<file path="src/rtl/bullet_manager.sv">
// Per-frame bullet engine for the battle screen: moves, spawns and collision-checks a small
// pool of bullet slots, and serves the slot picked by the renderer's index.
module bullet_manager #(
  parameter int unsigned NUM_SLOTS    = 3,
  parameter int unsigned AREA_MAX     = 200,
  parameter int unsigned SPEED        = 2,
  parameter int unsigned HIT_DIST     = 16,
  parameter int unsigned SPAWN_PERIOD = 32,
  parameter logic [15:0] LFSR_SEED    = 16'hACE1
) (
  input  logic        clk,
  input  logic        reset,
  input  logic        enable,
  input  logic        vsync,
  input  logic [2:0]  index,
  input  logic [15:0] playerPos,
  output logic [15:0] bulletPos,
  output logic [1:0]  bulletColor,
  output logic [2:0]  renderl,
  output logic        isRender,
  output logic        hit
);

  localparam int unsigned CntW    = $clog2(SPAWN_PERIOD + 1);
  localparam int unsigned RenderN = (NUM_SLOTS < 3) ? NUM_SLOTS : 3;

  typedef enum logic [1:0] {StIdle, StMove, StSpawn, StCheck} state_e;

  state_e                      state_q, state_d;
  logic [2:0]                  idx_q, idx_d;
  logic [CntW-1:0]             cnt_q, cnt_d;
  logic                        spawn_q, spawn_d;
  logic [15:0]                 lfsr_q, lfsr_d;
  logic                        vs_q;
  logic [NUM_SLOTS-1:0]        act_q, act_d;
  logic [NUM_SLOTS-1:0][7:0]   x_q, x_d, y_q, y_d;
  logic [NUM_SLOTS-1:0][1:0]   dir_q, dir_d;
  logic [NUM_SLOTS-1:0]        col_q, col_d;
  logic                        hit_d;

  logic       tick;
  logic [8:0] mv;
  logic [7:0] sp_p, px, py, dx, dy;
  logic       found;
  logic [15:0] sel_pos;
  logic [1:0]  sel_col;
  logic [2:0]  render_d;

  assign px = playerPos[15:8];
  assign py = playerPos[7:0];

  always_comb begin
    state_d = state_q;
    idx_d   = idx_q;
    cnt_d   = cnt_q;
    spawn_d = spawn_q;
    lfsr_d  = lfsr_q;
    act_d   = act_q;
    x_d     = x_q;
    y_d     = y_q;
    dir_d   = dir_q;
    col_d   = col_q;
    hit_d   = 1'b0;
    tick    = vsync & ~vs_q;
    mv      = '0;
    dx      = '0;
    dy      = '0;
    found   = 1'b0;
    sp_p    = lfsr_q[15:8];
    if (sp_p > 8'(AREA_MAX)) sp_p = sp_p - 8'(AREA_MAX);

    if (!enable) begin
      act_d   = '0;
      state_d = StIdle;
      idx_d   = '0;
      cnt_d   = '0;
      spawn_d = 1'b0;
    end else begin
      unique case (state_q)
        StIdle: begin
          if (tick) begin
            lfsr_d = {lfsr_q[14:0], lfsr_q[15] ^ lfsr_q[13] ^ lfsr_q[12] ^ lfsr_q[10]};
            if (cnt_q == CntW'(SPAWN_PERIOD - 1)) begin
              cnt_d   = '0;
              spawn_d = 1'b1;
            end else begin
              cnt_d   = cnt_q + CntW'(1);
              spawn_d = 1'b0;
            end
            idx_d   = '0;
            state_d = StMove;
          end
        end
        StMove: begin
          for (int k = 0; k < NUM_SLOTS; k++) begin
            if (idx_q == 3'(k) && act_q[k]) begin
              case (dir_q[k])
                2'd0:    mv = {1'b0, y_q[k]} + 9'(SPEED);
                2'd1:    mv = {1'b0, y_q[k]} - 9'(SPEED);
                2'd2:    mv = {1'b0, x_q[k]} + 9'(SPEED);
                default: mv = {1'b0, x_q[k]} - 9'(SPEED);
              endcase
              // Underflow wraps to a 9-bit value above AREA_MAX, so one compare covers both edges.
              if (mv > 9'(AREA_MAX)) act_d[k] = 1'b0;
              else if (dir_q[k][1])  x_d[k] = mv[7:0];
              else                   y_d[k] = mv[7:0];
            end
          end
          if (idx_q == 3'(NUM_SLOTS - 1)) state_d = StSpawn;
          else                            idx_d   = idx_q + 3'd1;
        end
        StSpawn: begin
          if (spawn_q) begin
            for (int k = 0; k < NUM_SLOTS; k++) begin
              if (!found && !act_q[k]) begin
                found    = 1'b1;
                act_d[k] = 1'b1;
                dir_d[k] = lfsr_q[1:0];
                col_d[k] = lfsr_q[2];
                case (lfsr_q[1:0])
                  2'd0:    begin x_d[k] = sp_p;           y_d[k] = 8'd0;           end
                  2'd1:    begin x_d[k] = sp_p;           y_d[k] = 8'(AREA_MAX);   end
                  2'd2:    begin x_d[k] = 8'd0;           y_d[k] = sp_p;           end
                  default: begin x_d[k] = 8'(AREA_MAX);   y_d[k] = sp_p;           end
                endcase
              end
            end
          end
          spawn_d = 1'b0;
          idx_d   = '0;
          state_d = StCheck;
        end
        StCheck: begin
          for (int k = 0; k < NUM_SLOTS; k++) begin
            if (idx_q == 3'(k) && act_q[k]) begin
              dx = (x_q[k] >= px) ? x_q[k] - px : px - x_q[k];
              dy = (y_q[k] >= py) ? y_q[k] - py : py - y_q[k];
              if (dx < 8'(HIT_DIST) && dy < 8'(HIT_DIST)) begin
                act_d[k] = 1'b0;
                hit_d    = 1'b1;
              end
            end
          end
          if (idx_q == 3'(NUM_SLOTS - 1)) begin
            idx_d   = '0;
            state_d = StIdle;
          end else begin
            idx_d = idx_q + 3'd1;
          end
        end
      endcase
    end
  end

  always_comb begin
    sel_pos  = '0;
    sel_col  = '0;
    render_d = '0;
    for (int k = 0; k < NUM_SLOTS; k++) begin
      if (index == 3'(k)) begin
        sel_pos = {x_q[k], y_q[k]};
        sel_col = {1'b0, col_q[k]};
      end
    end
    for (int k = 0; k < RenderN; k++) render_d[k] = act_d[k];
  end

  always_ff @(posedge clk or posedge reset) begin
    if (reset) begin
      state_q     <= StIdle;
      idx_q       <= '0;
      cnt_q       <= '0;
      spawn_q     <= 1'b0;
      lfsr_q      <= LFSR_SEED;
      vs_q        <= 1'b0;
      act_q       <= '0;
      x_q         <= '0;
      y_q         <= '0;
      dir_q       <= '0;
      col_q       <= '0;
      hit         <= 1'b0;
      renderl     <= '0;
      isRender    <= 1'b0;
      bulletPos   <= '0;
      bulletColor <= '0;
    end else begin
      state_q     <= state_d;
      idx_q       <= idx_d;
      cnt_q       <= cnt_d;
      spawn_q     <= spawn_d;
      lfsr_q      <= lfsr_d;
      vs_q        <= vsync;
      act_q       <= act_d;
      x_q         <= x_d;
      y_q         <= y_d;
      dir_q       <= dir_d;
      col_q       <= col_d;
      hit         <= hit_d;
      renderl     <= render_d;
      isRender    <= |render_d;
      bulletPos   <= sel_pos;
      bulletColor <= sel_col;
    end
  end

endmodule

</file>
<file path="config.mk">
export PLATFORM = ihp-sg13g2
export DESIGN_NAME = bullet_manager
export DESIGN_NICKNAME = d
export VERILOG_FILES = /design/src/rtl/bullet_manager.sv
export SDC_FILE = /design/constraint.sdc
export NUM_CORES = 1
export LEC_CHECK = 0
export BUFFER_PORTS_ARGS = -buffer_cell sg13g2_buf_1
export CORE_MARGIN = 20
export CORE_UTILIZATION = 28
export CTS_CLUSTER_DIAMETER = 60
export DETAILED_ROUTE_END_ITERATION = 8
export PLACE_DENSITY = 0.39
export REMOVE_ABC_BUFFERS = 1
export SETUP_SLACK_MARGIN = 0.15
export SLEW_MARGIN = 20
export SYNTH_ARGS = -nofsm -noshare
export SYNTH_HDL_FRONTEND = slang
export SYNTH_SLANG_ARGS = --single-unit
</file>
<file path="constraint.sdc">
create_clock -name clk -period 4.8 [get_ports clk]
set_clock_uncertainty 0.15 [all_clocks]
set_input_delay 0 -clock clk [delete_from_list [all_inputs] [get_ports clk]]
set_output_delay 0 -clock clk [all_outputs]
set_load 0.02 [all_outputs]
</file>
==> metrics.md, run 1 <==
| Metric | Value |
|---|---|
| Dpl ws | 2000 ps |
| Max clock buf depth | 2 |
| Yosys warns | 1 |
| Syn Inst Count | 1,307 |
| Status | finished with violations |
| Synth top area share | 0.305 |
| Clock Tree Root | buf_8 |
| Initial antenna violation count | 0 |
| Share of layout cells above drive strength 1 | 0.0322 |
| Max-fanout violation count | 1 |
| Setup violators final | 0 |
| P_sw | 0.723 mW |
| GRT Resource Usage Total | 0.0767 |
| Register-to-register setup slack | 2000 ps |
| Buffers on Ports | 44 |
| Max Slew Vio Count | 0 |
| CP Max Fanout | 8 |
| # clock sinks | 108 |
| Internal | 2.08 mW |
| Clock Power Share | 0.286 |
| Post-Route WL | 49,400 um |
| Post-CTS Setup Inserts | 0 |
| Tightest Hold Check Type | in2reg |
| Area Growth Syn to Fin | 4.01% |
| PD cells | 155 mW/mm2 |
| Final period utilization | 0.584 |
| Max Fclk | 357 MHz |
| Multi-input logic area | 0.0104 mm2 |
| Fillers | 4,245 |
| Hpwl dp | 40,100 um |
| Die W | 289 um |
| Yosys reg bits | 108 |
| Setup_tns | 0 ps |
| Syn avg cell area | 13.3 um2 |
| DIE AREA | 0.0834 mm2 |
| Leak Pwr | 2740 nW |
| VDD IR-drop max | 0.00398 V |
| Top post-synthesis cells by area | dfrbpq_1, mux2_1, o21ai_1 |
| Seq pwr share | 0.504 |
| Die height | 289 um |
| Final hold vios | 0 |
| Pin count of the biggest net entering global routing | 17 |
| Post-synth cell types | 43 |
| Diode count | 0 |
| Post-route worst setup slack | 2000 ps |
| # H-tree levels | 4 |
| Ports | 46 |
| Final Net Count | 1,387 |
| TAP cells | 0 |
| WHS | 30.7 ps |
| Kind of critical path | reg2reg |
| Most frequent cells in the layout | nand2_1, buf_1, o21ai_1, nor2_1, dfrbpq_1 |
| Area leader, netlist | dfrbpq_1 |
| RSZ-0062 raised after global routing | no |
| Core area | 0.0611 mm2 |
| Crit path DAT | 2840 ps |
| Routed Antenna Nets | 0 |
| Vias | 9,407 |
| TritonCTS clock tree | done |
| Initial DRC Count | 533 |
| Worst-margin pin slew | 652 ps |
| Starting Density | 0.284 |
| Register area share after synthesis | 0.305 |
| Global-route wire length before repair | 71,600 um |
| Critical Path End Type | flop |
| DRC Markers | 0 |
| Comb power frac | 0.211 |
| Worst Setup Start Kind | flop |
| Skew-Pair Late Insertion Delay | 320 ps |
| Vias per Instance | 6.89 |
| Routed len/inst | 36.2 um |
| Clk pin slew, worst setup/hold paths | 30 ps |
| Failing checks | max-fanout violations |
| Total CTS buffers | 17 |
| Placement Rows | 65 |
| Post-Syn Area | 0.0173 mm2 |
| GRT overflow | 0 |
| Slew HR | 0.740 |
| Crit path time final | 2800 ps |
| Gpl congestion | 0.502 |
| Reg area | 0.00529 mm2 |
| PnR Total Power | 2.80 mW |
| Vias in the first global route | 9,298 |
| Max Cap Violations | 0 |
| Sw Ratio | 0.258 |
| Pre-antenna DRT Iters | 4 |
| Leading cell type in the layout, fill and taps excluded | nand2_1 |
| Critical Path RT | 4840 ps |
what timing repair did:
action	CTS	global route
hold buffers	6	1
hold endpoints to repair	32	1
resized for setup	0	0
critical path, stage by stage (launching register included):
cell and delay (ps):
dfrbpq_1 270, buf_1 220, nand2b_1 160, nor4_1 180
a21o_1 130, mux2_1 110, xnor2_1 110, a21oi_1 80
o21ai_1 160, nand2_1 130, a221oi_1 490, buf_1 290
mux2_1 210
flip-flops by register name, indices dropped and copies added (netlist names), 2 cells and up:
signal and flops:
cnt_q 6, lfsr_q 16, x_q 24, col_q 3
dir_q 6, act_q 3, idx_q 3, y_q 24
bulletPos 16, state_q 2
metal layers:
layer	GRT usage	part of all wire	wire length [um]
Metal4	0	0.027	1320
Metal5	0	0.00049	24
Metal3	0.129	0.47	23100
Metal2	0.183	0.51	25000
power by group through the flow:
| stage | registers [mW] | clock network, mW | logic (mW) |
|---|---|---|---|
| 6_report | 1.41 | 0.800 | 0.591 |
| 3_3_place_gp | 1.42 | 0 | 0.588 |
| 4_1_cts | 1.41 | 0.809 | 0.590 |
| 3_5_place_dp | 1.42 | 0 | 0.584 |
| 5_1_grt | 1.42 | 0.845 | 0.654 |
| 2_1_floorplan | 1.42 | 0 | 0.389 |
per-stage QoR:
step	cell area [um2]	util	cells
after floorplan	16100	-	1191
after global placement	17100	0.281	1338
after detailed placement	17100	0.281	1338
after CTS	18000	0.295	1365
after global routing	18000	0.295	1366
final	18000	0.295	1366
worst paths after layout:
kind | to | depth (start not counted) | startpoint
worst max register to register | x_q[2] | 12 | dir_q[1]
worst max-delay path | x_q[2] | 12 | dir_q[1]
max in group asynchronous | bulletPos[14] | 7 | reset
min in group asynchronous | dir_q[4] | 3 | reset
worst min register to register | lfsr_q[8] | 1 | lfsr_q[7]
worst min-delay path | bulletPos[6] | 4 | index[1]
cells by family (layout without fill, tap and decap cells):
| logic type | Yosys count | after routing | synth area share |
|---|---|---|---|
| AO/OA/AOI/OAI | 311 | 311 | 0.184 |
| XOR/XNOR | 50 | 50 | 0.0419 |
| AND/OR/NAND/NOR | 578 | 578 | 0.291 |
| other | 1 | 1 | 0.000419 |
| buffers and inverters | 182 | 241 | 0.0944 |
| flip-flops | 108 | 108 | 0.305 |
| multiplexers | 77 | 77 | 0.0830 |
area by class of cell:
cell class	count	share of cell area
Multi-Input combinational cell	1016	0.577
Sequential cell	108	0.293
Timing Repair Buffer	154	0.0655
Clock buffer	17	0.0416
Inverter	66	0.0210
Clock inverter	4	0.00121
Tie cell	1	0.000402
cells in the mapped netlist:
library cell	instances
buf_4	16
and3_1	7
nor2b_1	59
a221oi_1	34
nor2b_2	6
buf_2	33
or4_1	1
and2_1	19
inv_4	2
mux2_2	1
o21ai_1	130
inv_2	5
mux4_1	2
buf_1	55
a21oi_2	1
and4_1	1
a21oi_1	77
nand3_1	43
and3_2	1
dfrbpq_1	108
nand2b_1	60
tielo	1
nor2_1	112
nor4_2	4
buf_16	2
mux2_1	74
or3_1	10
and4_2	1
nor4_1	11
nand4_1	18
xnor2_1	35
nand2_1	151
nand3b_1	14
buf_8	10
nor3_2	3
xor2_1	15
nor2_2	1
nor3_1	36
a21o_1	27
or2_1	18
nand2_2	2
inv_1	59
a22oi_1	42
No activity file was read; power rests on OpenSTA's default activity.
==> run 2, diff against run 1 <==
==> constraint.sdc (replaced) <==
create_clock -name clk -period 2.9 [get_ports clk]
set_clock_uncertainty 0.15 [all_clocks]
set_input_delay 0 -clock clk [delete_from_list [all_inputs] [get_ports clk]]
set_output_delay 0 -clock clk [all_outputs]
set_load 0.02 [all_outputs]
==> metrics.md, run 2 (same netlist as run 1, synthesis figures left out) <==
| Metric | Value |
|---|---|
| Status | finished with violations |
| Failing checks | max-fanout violations |
| Kind of critical path | reg2reg |
| Vias per Instance | 6.73 (-2.3%) |
| VDD IR-drop max | 0.00485 V (+22%) |
| Crit path depth | 13 (+1) |
| Leak Pwr | 2730 nW (-0.37%) |
| Setup violators final | 0 (unchanged) |
| Max Fclk | 390 MHz (+9.3%) |
| Area Growth Syn to Fin | 4.92% |
| DIE AREA | 0.0834 mm2 (unchanged) |
| Fin util | 0.298 (+0.00258) |
| Clk pin slew, worst setup/hold paths | 30 ps (about the same) |
| Final Net Count | 1,403 (+1.2%) |
| Fillers | 4,253 (+0.19%) |
| Worst Setup Start Kind | flop |
| Vias in the first global route | 9,380 (+0.88%) |
| Placed Area | 0.0173 mm2 (+0.61%) |
| Crit path DAT | 2600 ps (-240 ps) |
| Die height | 289 um (unchanged) |
| Share of layout cells above drive strength 1 | 0.0398 (+0.00759) |
| Most frequent cells in the layout | buf_1, nand2_1, o21ai_1, nor2_1, dfrbpq_1 |
| Final std cells w/o fill | 1,382 (+1.2%) |
| Skew-Pair Late Insertion Delay | 300 ps (-20 ps) |
| Post-Layout Inst Area | 0.0182 mm2 (+0.88%) |
| Slowest CP cell | a21oi_1 |
| Tightest Hold Check Type | in2reg |
| GRT overflow | 0 (unchanged) |
| Leading cell type in the layout, fill and taps excluded | buf_1 |
| # clock sinks | 108 (unchanged) |
| Hold EP | vs_q |
| CP Max Fanout | 7 (-1) |
| Pre-antenna DRT Iters | 5 (+1) |
| Pin count of the biggest net entering global routing | 17 (unchanged) |
| Critical Path RT | 2930 ps (-1910 ps) |
| Clock Tree Root | buf_8 |
| R2r startpoint | x_q[10] |
| Crit path cell chain | buf_1 -> nand3_1 -> nor2_1 -> a221oi_1 -> or3_1 -> a221oi_1 -> o21ai_1 -> a21oi_1 -> a22oi_1 -> nor2_1 -> o21ai_1 -> buf_4 -> mux2_1 |
| Starting Density | 0.284 (unchanged) |
| Diode count | 0 (unchanged) |
| Routed len/inst | 35.9 um (-0.73%) |
| Post-Route WL | 49,600 um (+0.44%) |
| Critical path buffers and inverters | 2 (unchanged) |
| Final period utilization | 0.885 (+0.300) |
| DRC Markers | 0 (unchanged) |
| Max Cap Violations | 0 (unchanged) |
| Ports | 46 (unchanged) |
| Multi-input logic area | 0.0104 mm2 (unchanged) |
| Hold Crit Start | vsync |
| CP delay by family, top | compound AO/OA/AOI/OAI gates |
| Setup_tns | 0 ps (unchanged) |
| Placement Rows | 65 (unchanged) |
| CP peak stage delay | 300 ps (-190 ps) |
| Routed Antenna Nets | 0 (unchanged) |
| Placed Cells incl. Taps | 1,350 (+0.90%) |
| Initial DRC Count | 451 (-15%) |
| Worst-margin pin slew | 553 ps (-98.8 ps) |
| Crit path time final | 2570 ps (-239 ps) |
| Slew HR | 0.779 (+0.0394) |
| Vias | 9,296 (-1.2%) |
| Reg area | 0.00529 mm2 (unchanged) |
| Critical Path End Type | flop |
| Max clock buf depth | 2 (unchanged) |
| GRT Resource Usage Total | 0.0771 (+0.000351) |
| RSZ-0062 raised after global routing | no |
| Register-to-register setup slack | 330 ps (-1660 ps) |
| WHS Path Cells | 2 (-2) |
| Global-route wire length before repair | 71,800 um (+0.34%) |
| Gpl congestion | 0.506 (+0.76%) |
| TAP cells | 0 (unchanged) |
| Largest regs | x_q (24), y_q (24) |
| Core area | 0.0611 mm2 (unchanged) |
| Max-fanout violation count | 1 (unchanged) |
| TritonCTS clock tree | done |
| Buffers on Ports | 44 (unchanged) |
| Worst R2R Path Depth | 13 (+1) |
| Max Slew Vio Count | 0 (unchanged) |
| PD cells | 255 mW/mm2 (+64%) |
| PnR Total Power | 4.64 mW (+66%) |
| Initial antenna violation count | 0 (unchanged) |
| Hpwl dp | 40,100 um (about the same) |
| Total CTS buffers | 17 (unchanged) |
| Final hold vios | 0 (unchanged) |
| # H-tree levels | 4 (unchanged) |
| Reg-to-Reg End | x_q[14] |
| Die W | 289 um (unchanged) |
## run 2: changes by cell type in the layout (fill, tap and decap cells not counted), sizes merged
cell,change
dlygate4sd3,-1
buf,+17
## run 2: cell type report
| cell class | instances | area share |
|---|---|---|
| inverter | 66 | 0.0208 |
| sequential | 108 | 0.291 |
| tie | 1 | 0.000399 |
| clock buffer | 17 | 0.0412 |
| multi-input combinational | 1016 | 0.572 |
| clock inverter | 4 | 0.00120 |
| timing repair buffer | 170 | 0.0736 |
## run 2: power by group
| part | switching, mW | internal, mW |
|---|---|---|
| clock network | 0.505 | 0.831 |
| logic | 0.570 | 0.397 |
| registers | 0.127 | 2.21 |
## run 2: how the worst max path moves through the flow
stage                   from      end  slack (ps)
finish               x_q[10]  x_q[14]         330
global route         y_q[10]  x_q[10]         150
CTS                   y_q[1]   x_q[2]         160
detailed placement  dir_q[2]  y_q[12]         130
global placement     y_q[10]  y_q[12]         100
floorplan           dir_q[1]   x_q[1]         660
## run 2: what timing repair did
| item | 4_1_cts | 5_1_grt |
|---|---|---|
| hold buffers | 6 | 0 |
| setup buffers | 3 | 2 |
| hold endpoints to repair | 34 | 0 |
| setup endpoints to repair | 14 | 8 |
| pin swaps | 0 | 1 |
| gates resized for setup | 0 | 0 |
## run 2: routing by layer
| metal | track usage | routed length [um] | part of all wire | vias up |
|---|---|---|---|---|
| Metal1 | - | - | - | 4714 |
| Metal2 | 0.180 | 25100 | 0.51 | 4421 |
| Metal3 | 0.132 | 23600 | 0.48 | 158 |
| Metal4 | 0.000154 | 888 | 0.018 | 3 |
| Metal5 | 0 | 13 | 0.00026 | - |
## run 2: per-stage QoR
| step | hold WS, ps | setup slack (ps) |
|---|---|---|
| floorplan | -118 | 658 |
| global placement | -46.9 | 99.7 |
| detailed placement | -44.5 | 130 |
| CTS | 3.52 | 156 |
| global route | 7.23 | 152 |
| finish | 25.5 | 335 |
==> run 3, diff against run 2 <==
--- a/config.mk
+++ b/config.mk
@@ -10,7 +10,7 @@
 export CORE_UTILIZATION = 28
 export CTS_CLUSTER_DIAMETER = 60
 export DETAILED_ROUTE_END_ITERATION = 8
-export PLACE_DENSITY = 0.39
+export PLACE_DENSITY = 0.41
 export REMOVE_ABC_BUFFERS = 1
 export SETUP_SLACK_MARGIN = 0.15
 export SLEW_MARGIN = 20
==> constraint.sdc (replaced) <==
create_clock -name clk -period 2.1 [get_ports clk]
set_clock_uncertainty 0.15 [all_clocks]
set_input_delay 0 -clock clk [delete_from_list [all_inputs] [get_ports clk]]
set_output_delay 0 -clock clk [all_outputs]
set_load 0.02 [all_outputs]
==> metrics.md, run 3 (same netlist as run 1, synthesis figures left out) <==
| Metric | Value |
|---|---|
| TAP cells | 0 (unchanged) |
| Die height | 289 um (unchanged) |
| Internal | 4.90 mW (+43%) |
| Max-fanout violation count | 1 (unchanged) |
| GRT Resource Usage Total | 0.0811 (+0.00399) |
| Kind of critical path | reg2reg |
| Placement Rows | 65 (unchanged) |
| Sw Ratio | 0.262 (+0.00234) |
| Diode count | 0 (unchanged) |
| Pin count of the biggest net entering global routing | 17 (unchanged) |
| Critical Path End Type | flop |
| Largest regs | x_q (24), y_q (24) |
| P_sw | 1.74 mW (+44%) |
| Initial antenna violation count | 0 (unchanged) |
| Failing checks | max-fanout violations, negative setup slack |
| Setup violators final | 35 (+35) |
| Worst Setup Start Kind | flop |
| Slew HR | 0.845 (+0.0661) |
| Crit path DAT | 2270 ps (-330 ps) |
| DRC Markers | 0 (unchanged) |
| Dpl ws | -209 ps (-339 ps) |
| CP Max Fanout | 3 (-4) |
| Fillers | 4,148 (-2.5%) |
| Clk pin slew, worst setup/hold paths | 30 ps (about the same) |
| Fin util | 0.347 (+0.0489) |
| Tightest Hold Check Type | in2reg |
| Max Fclk | 444 MHz (+14%) |
| DIE AREA | 0.0834 mm2 (unchanged) |
| RSZ-0062 raised after global routing | yes |
| Final Net Count | 1,713 (+22%) |
| Routed len/inst | 30.5 um (-15%) |
| Final hold vios | 0 (unchanged) |
| Clock Power Share | 0.275 (-0.013) |
| Initial DRC Count | 631 (+40%) |
| Placed Area | 0.0195 mm2 (+13%) |
| Ports | 46 (unchanged) |
| Area Growth Syn to Fin | 22.2% |
| Post-Route WL | 51,600 um (+4.0%) |
| Max Cap Violations | 0 (unchanged) |
| PD cells | 314 mW/mm2 (+23%) |
| Gpl congestion | 0.514 (+1.7%) |
| Starting Density | 0.284 (unchanged) |
| Core area | 0.0611 mm2 (unchanged) |
| TritonCTS clock tree | done |
| Skew-Pair Late Insertion Delay | 310 ps (about the same) |
| Crit path cell chain | nor2b_1 -> a221oi_1 -> buf_2 -> o21ai_1 -> a21o_2 -> nand2_2 -> buf_1 -> o21ai_1 -> nand4_1 -> nor4_2 -> nand4_1 -> buf_2 -> a221oi_1 -> buf_2 -> nand4_1 |
| Clock Tree Root | buf_8 |
| Critical Path RT | 2120 ps (-810 ps) |
| Hpwl dp | 43,100 um (+7.4%) |
| Leak Pwr | 2580 nW (-5.6%) |
| Pre-antenna DRT Iters | 5 (unchanged) |
| Post-Layout Inst Area | 0.0212 mm2 (+16%) |
| Slowest CP cell | dfrbpq_2 |
| Seq pwr share | 0.484 (-0.019) |
| Vias in the first global route | 10,700 (+14%) |
| Global-route wire length before repair | 76,900 um (+7.0%) |
| CP peak stage delay | 200 ps (-100 ps) |
| Vias | 10,500 (+13%) |
| Share of layout cells above drive strength 1 | 0.109 (+0.0695) |
| Worst-margin pin slew | 388 ps (-166 ps) |
| # H-tree levels | 4 (unchanged) |
| Max clock buf depth | 2 (unchanged) |
| # clock sinks | 108 (unchanged) |
| Leading cell type in the layout, fill and taps excluded | buf_1 |
| WHS Path Cells | 3 (+1) |
| Crit path time final | 2250 ps (-315 ps) |
| Total CTS buffers | 17 (unchanged) |
| Die W | 289 um (unchanged) |
| VDD IR-drop max | 0.0111 V (+130%) |
| GRT overflow | 0 (unchanged) |
| Status | finished with violations |
| Max Slew Vio Count | 0 (unchanged) |
| Comb power frac | 0.241 (+0.033) |
| Buffers on Ports | 44 (unchanged) |
| Final period utilization | 1.07 (+0.187) |
| Vias per Instance | 6.20 (-7.8%) |
| Routed Antenna Nets | 0 (unchanged) |
| Most frequent cells in the layout | buf_1, nand2_1, o21ai_1, nor2_1, dfrbpq_1 |
| Post-route worst setup slack | -150 ps (-485 ps) |
| Worst R2R Path Depth | 15 (+2) |
## run 3: through the flow
step | total power, mW | hold slack [ps] | TNS, ps | std cells
final | 6.64 | 68.3 | -1760 | 1692
after global placement | 4.77 | -47.8 | -3180 | 1618
after CTS | 6.65 | 33.7 | -1260 | 1675
after floorplan | 4.13 | -118 | -13710 | 1191
after global routing | 6.95 | 36.7 | -7830 | 1692
after detailed placement | 4.77 | -45.1 | -3840 | 1618
## run 3: path summary, 6_finish.rpt
kind                           start            to  slack, ps
max in group asynchronous      reset     lfsr_q[8]        920
max reg2reg                  x_q[16]      isRender       -150
min in group asynchronous      reset        y_q[0]        340
min                         index[2]  bulletPos[1]         70
min reg2reg                lfsr_q[7]     lfsr_q[8]        120
max                          x_q[16]      isRender       -150
## run 3: layer usage
layer	share of wire	track usage	vias up	wire length, um
Metal1	-	-	5358	-
Metal2	0.49	0.188	4881	25400
Metal3	0.47	0.140	255	24500
Metal4	0.033	0.000359	2	1730
Metal5	0.00019	0	-	10
## run 3: power by group through the flow
stage	Sequential (mW)	Clock, mW	Combinational [mW]
after CTS	3.22	1.85	1.58
after global placement	3.24	0	1.53
after detailed placement	3.24	0	1.53
after floorplan	3.24	0	0.889
final	3.22	1.82	1.60
after global routing	3.25	1.93	1.77
## run 3: final cells by class
cell class	instances	area, um2	area share
tie cells	1	7.26	0.000343
inverters	66	383	0.0181
multi-input cells	1016	10600	0.499
clock buffers	17	749	0.0354
repair buffers	480	4120	0.194
clock inverters	4	21.8	0.00103
flip-flops and latches	108	5330	0.251
## run 3: repair_timing
action                                  in CTS  in global routing
resized for setup                           39                 50
setup buffers                               28                 17
endpoints found under the setup margin      53                 53
pin swaps                                   37                 40
hold buffers                                 8                  0
endpoints found under the hold margin       25                  0
## run 3: worst max-delay path, delay by kind of cell (launching register included)
family,cells,cell delay [ps]
flops,1,200
buf+inv,4,440
compound gates,5,590
simple gates,6,740
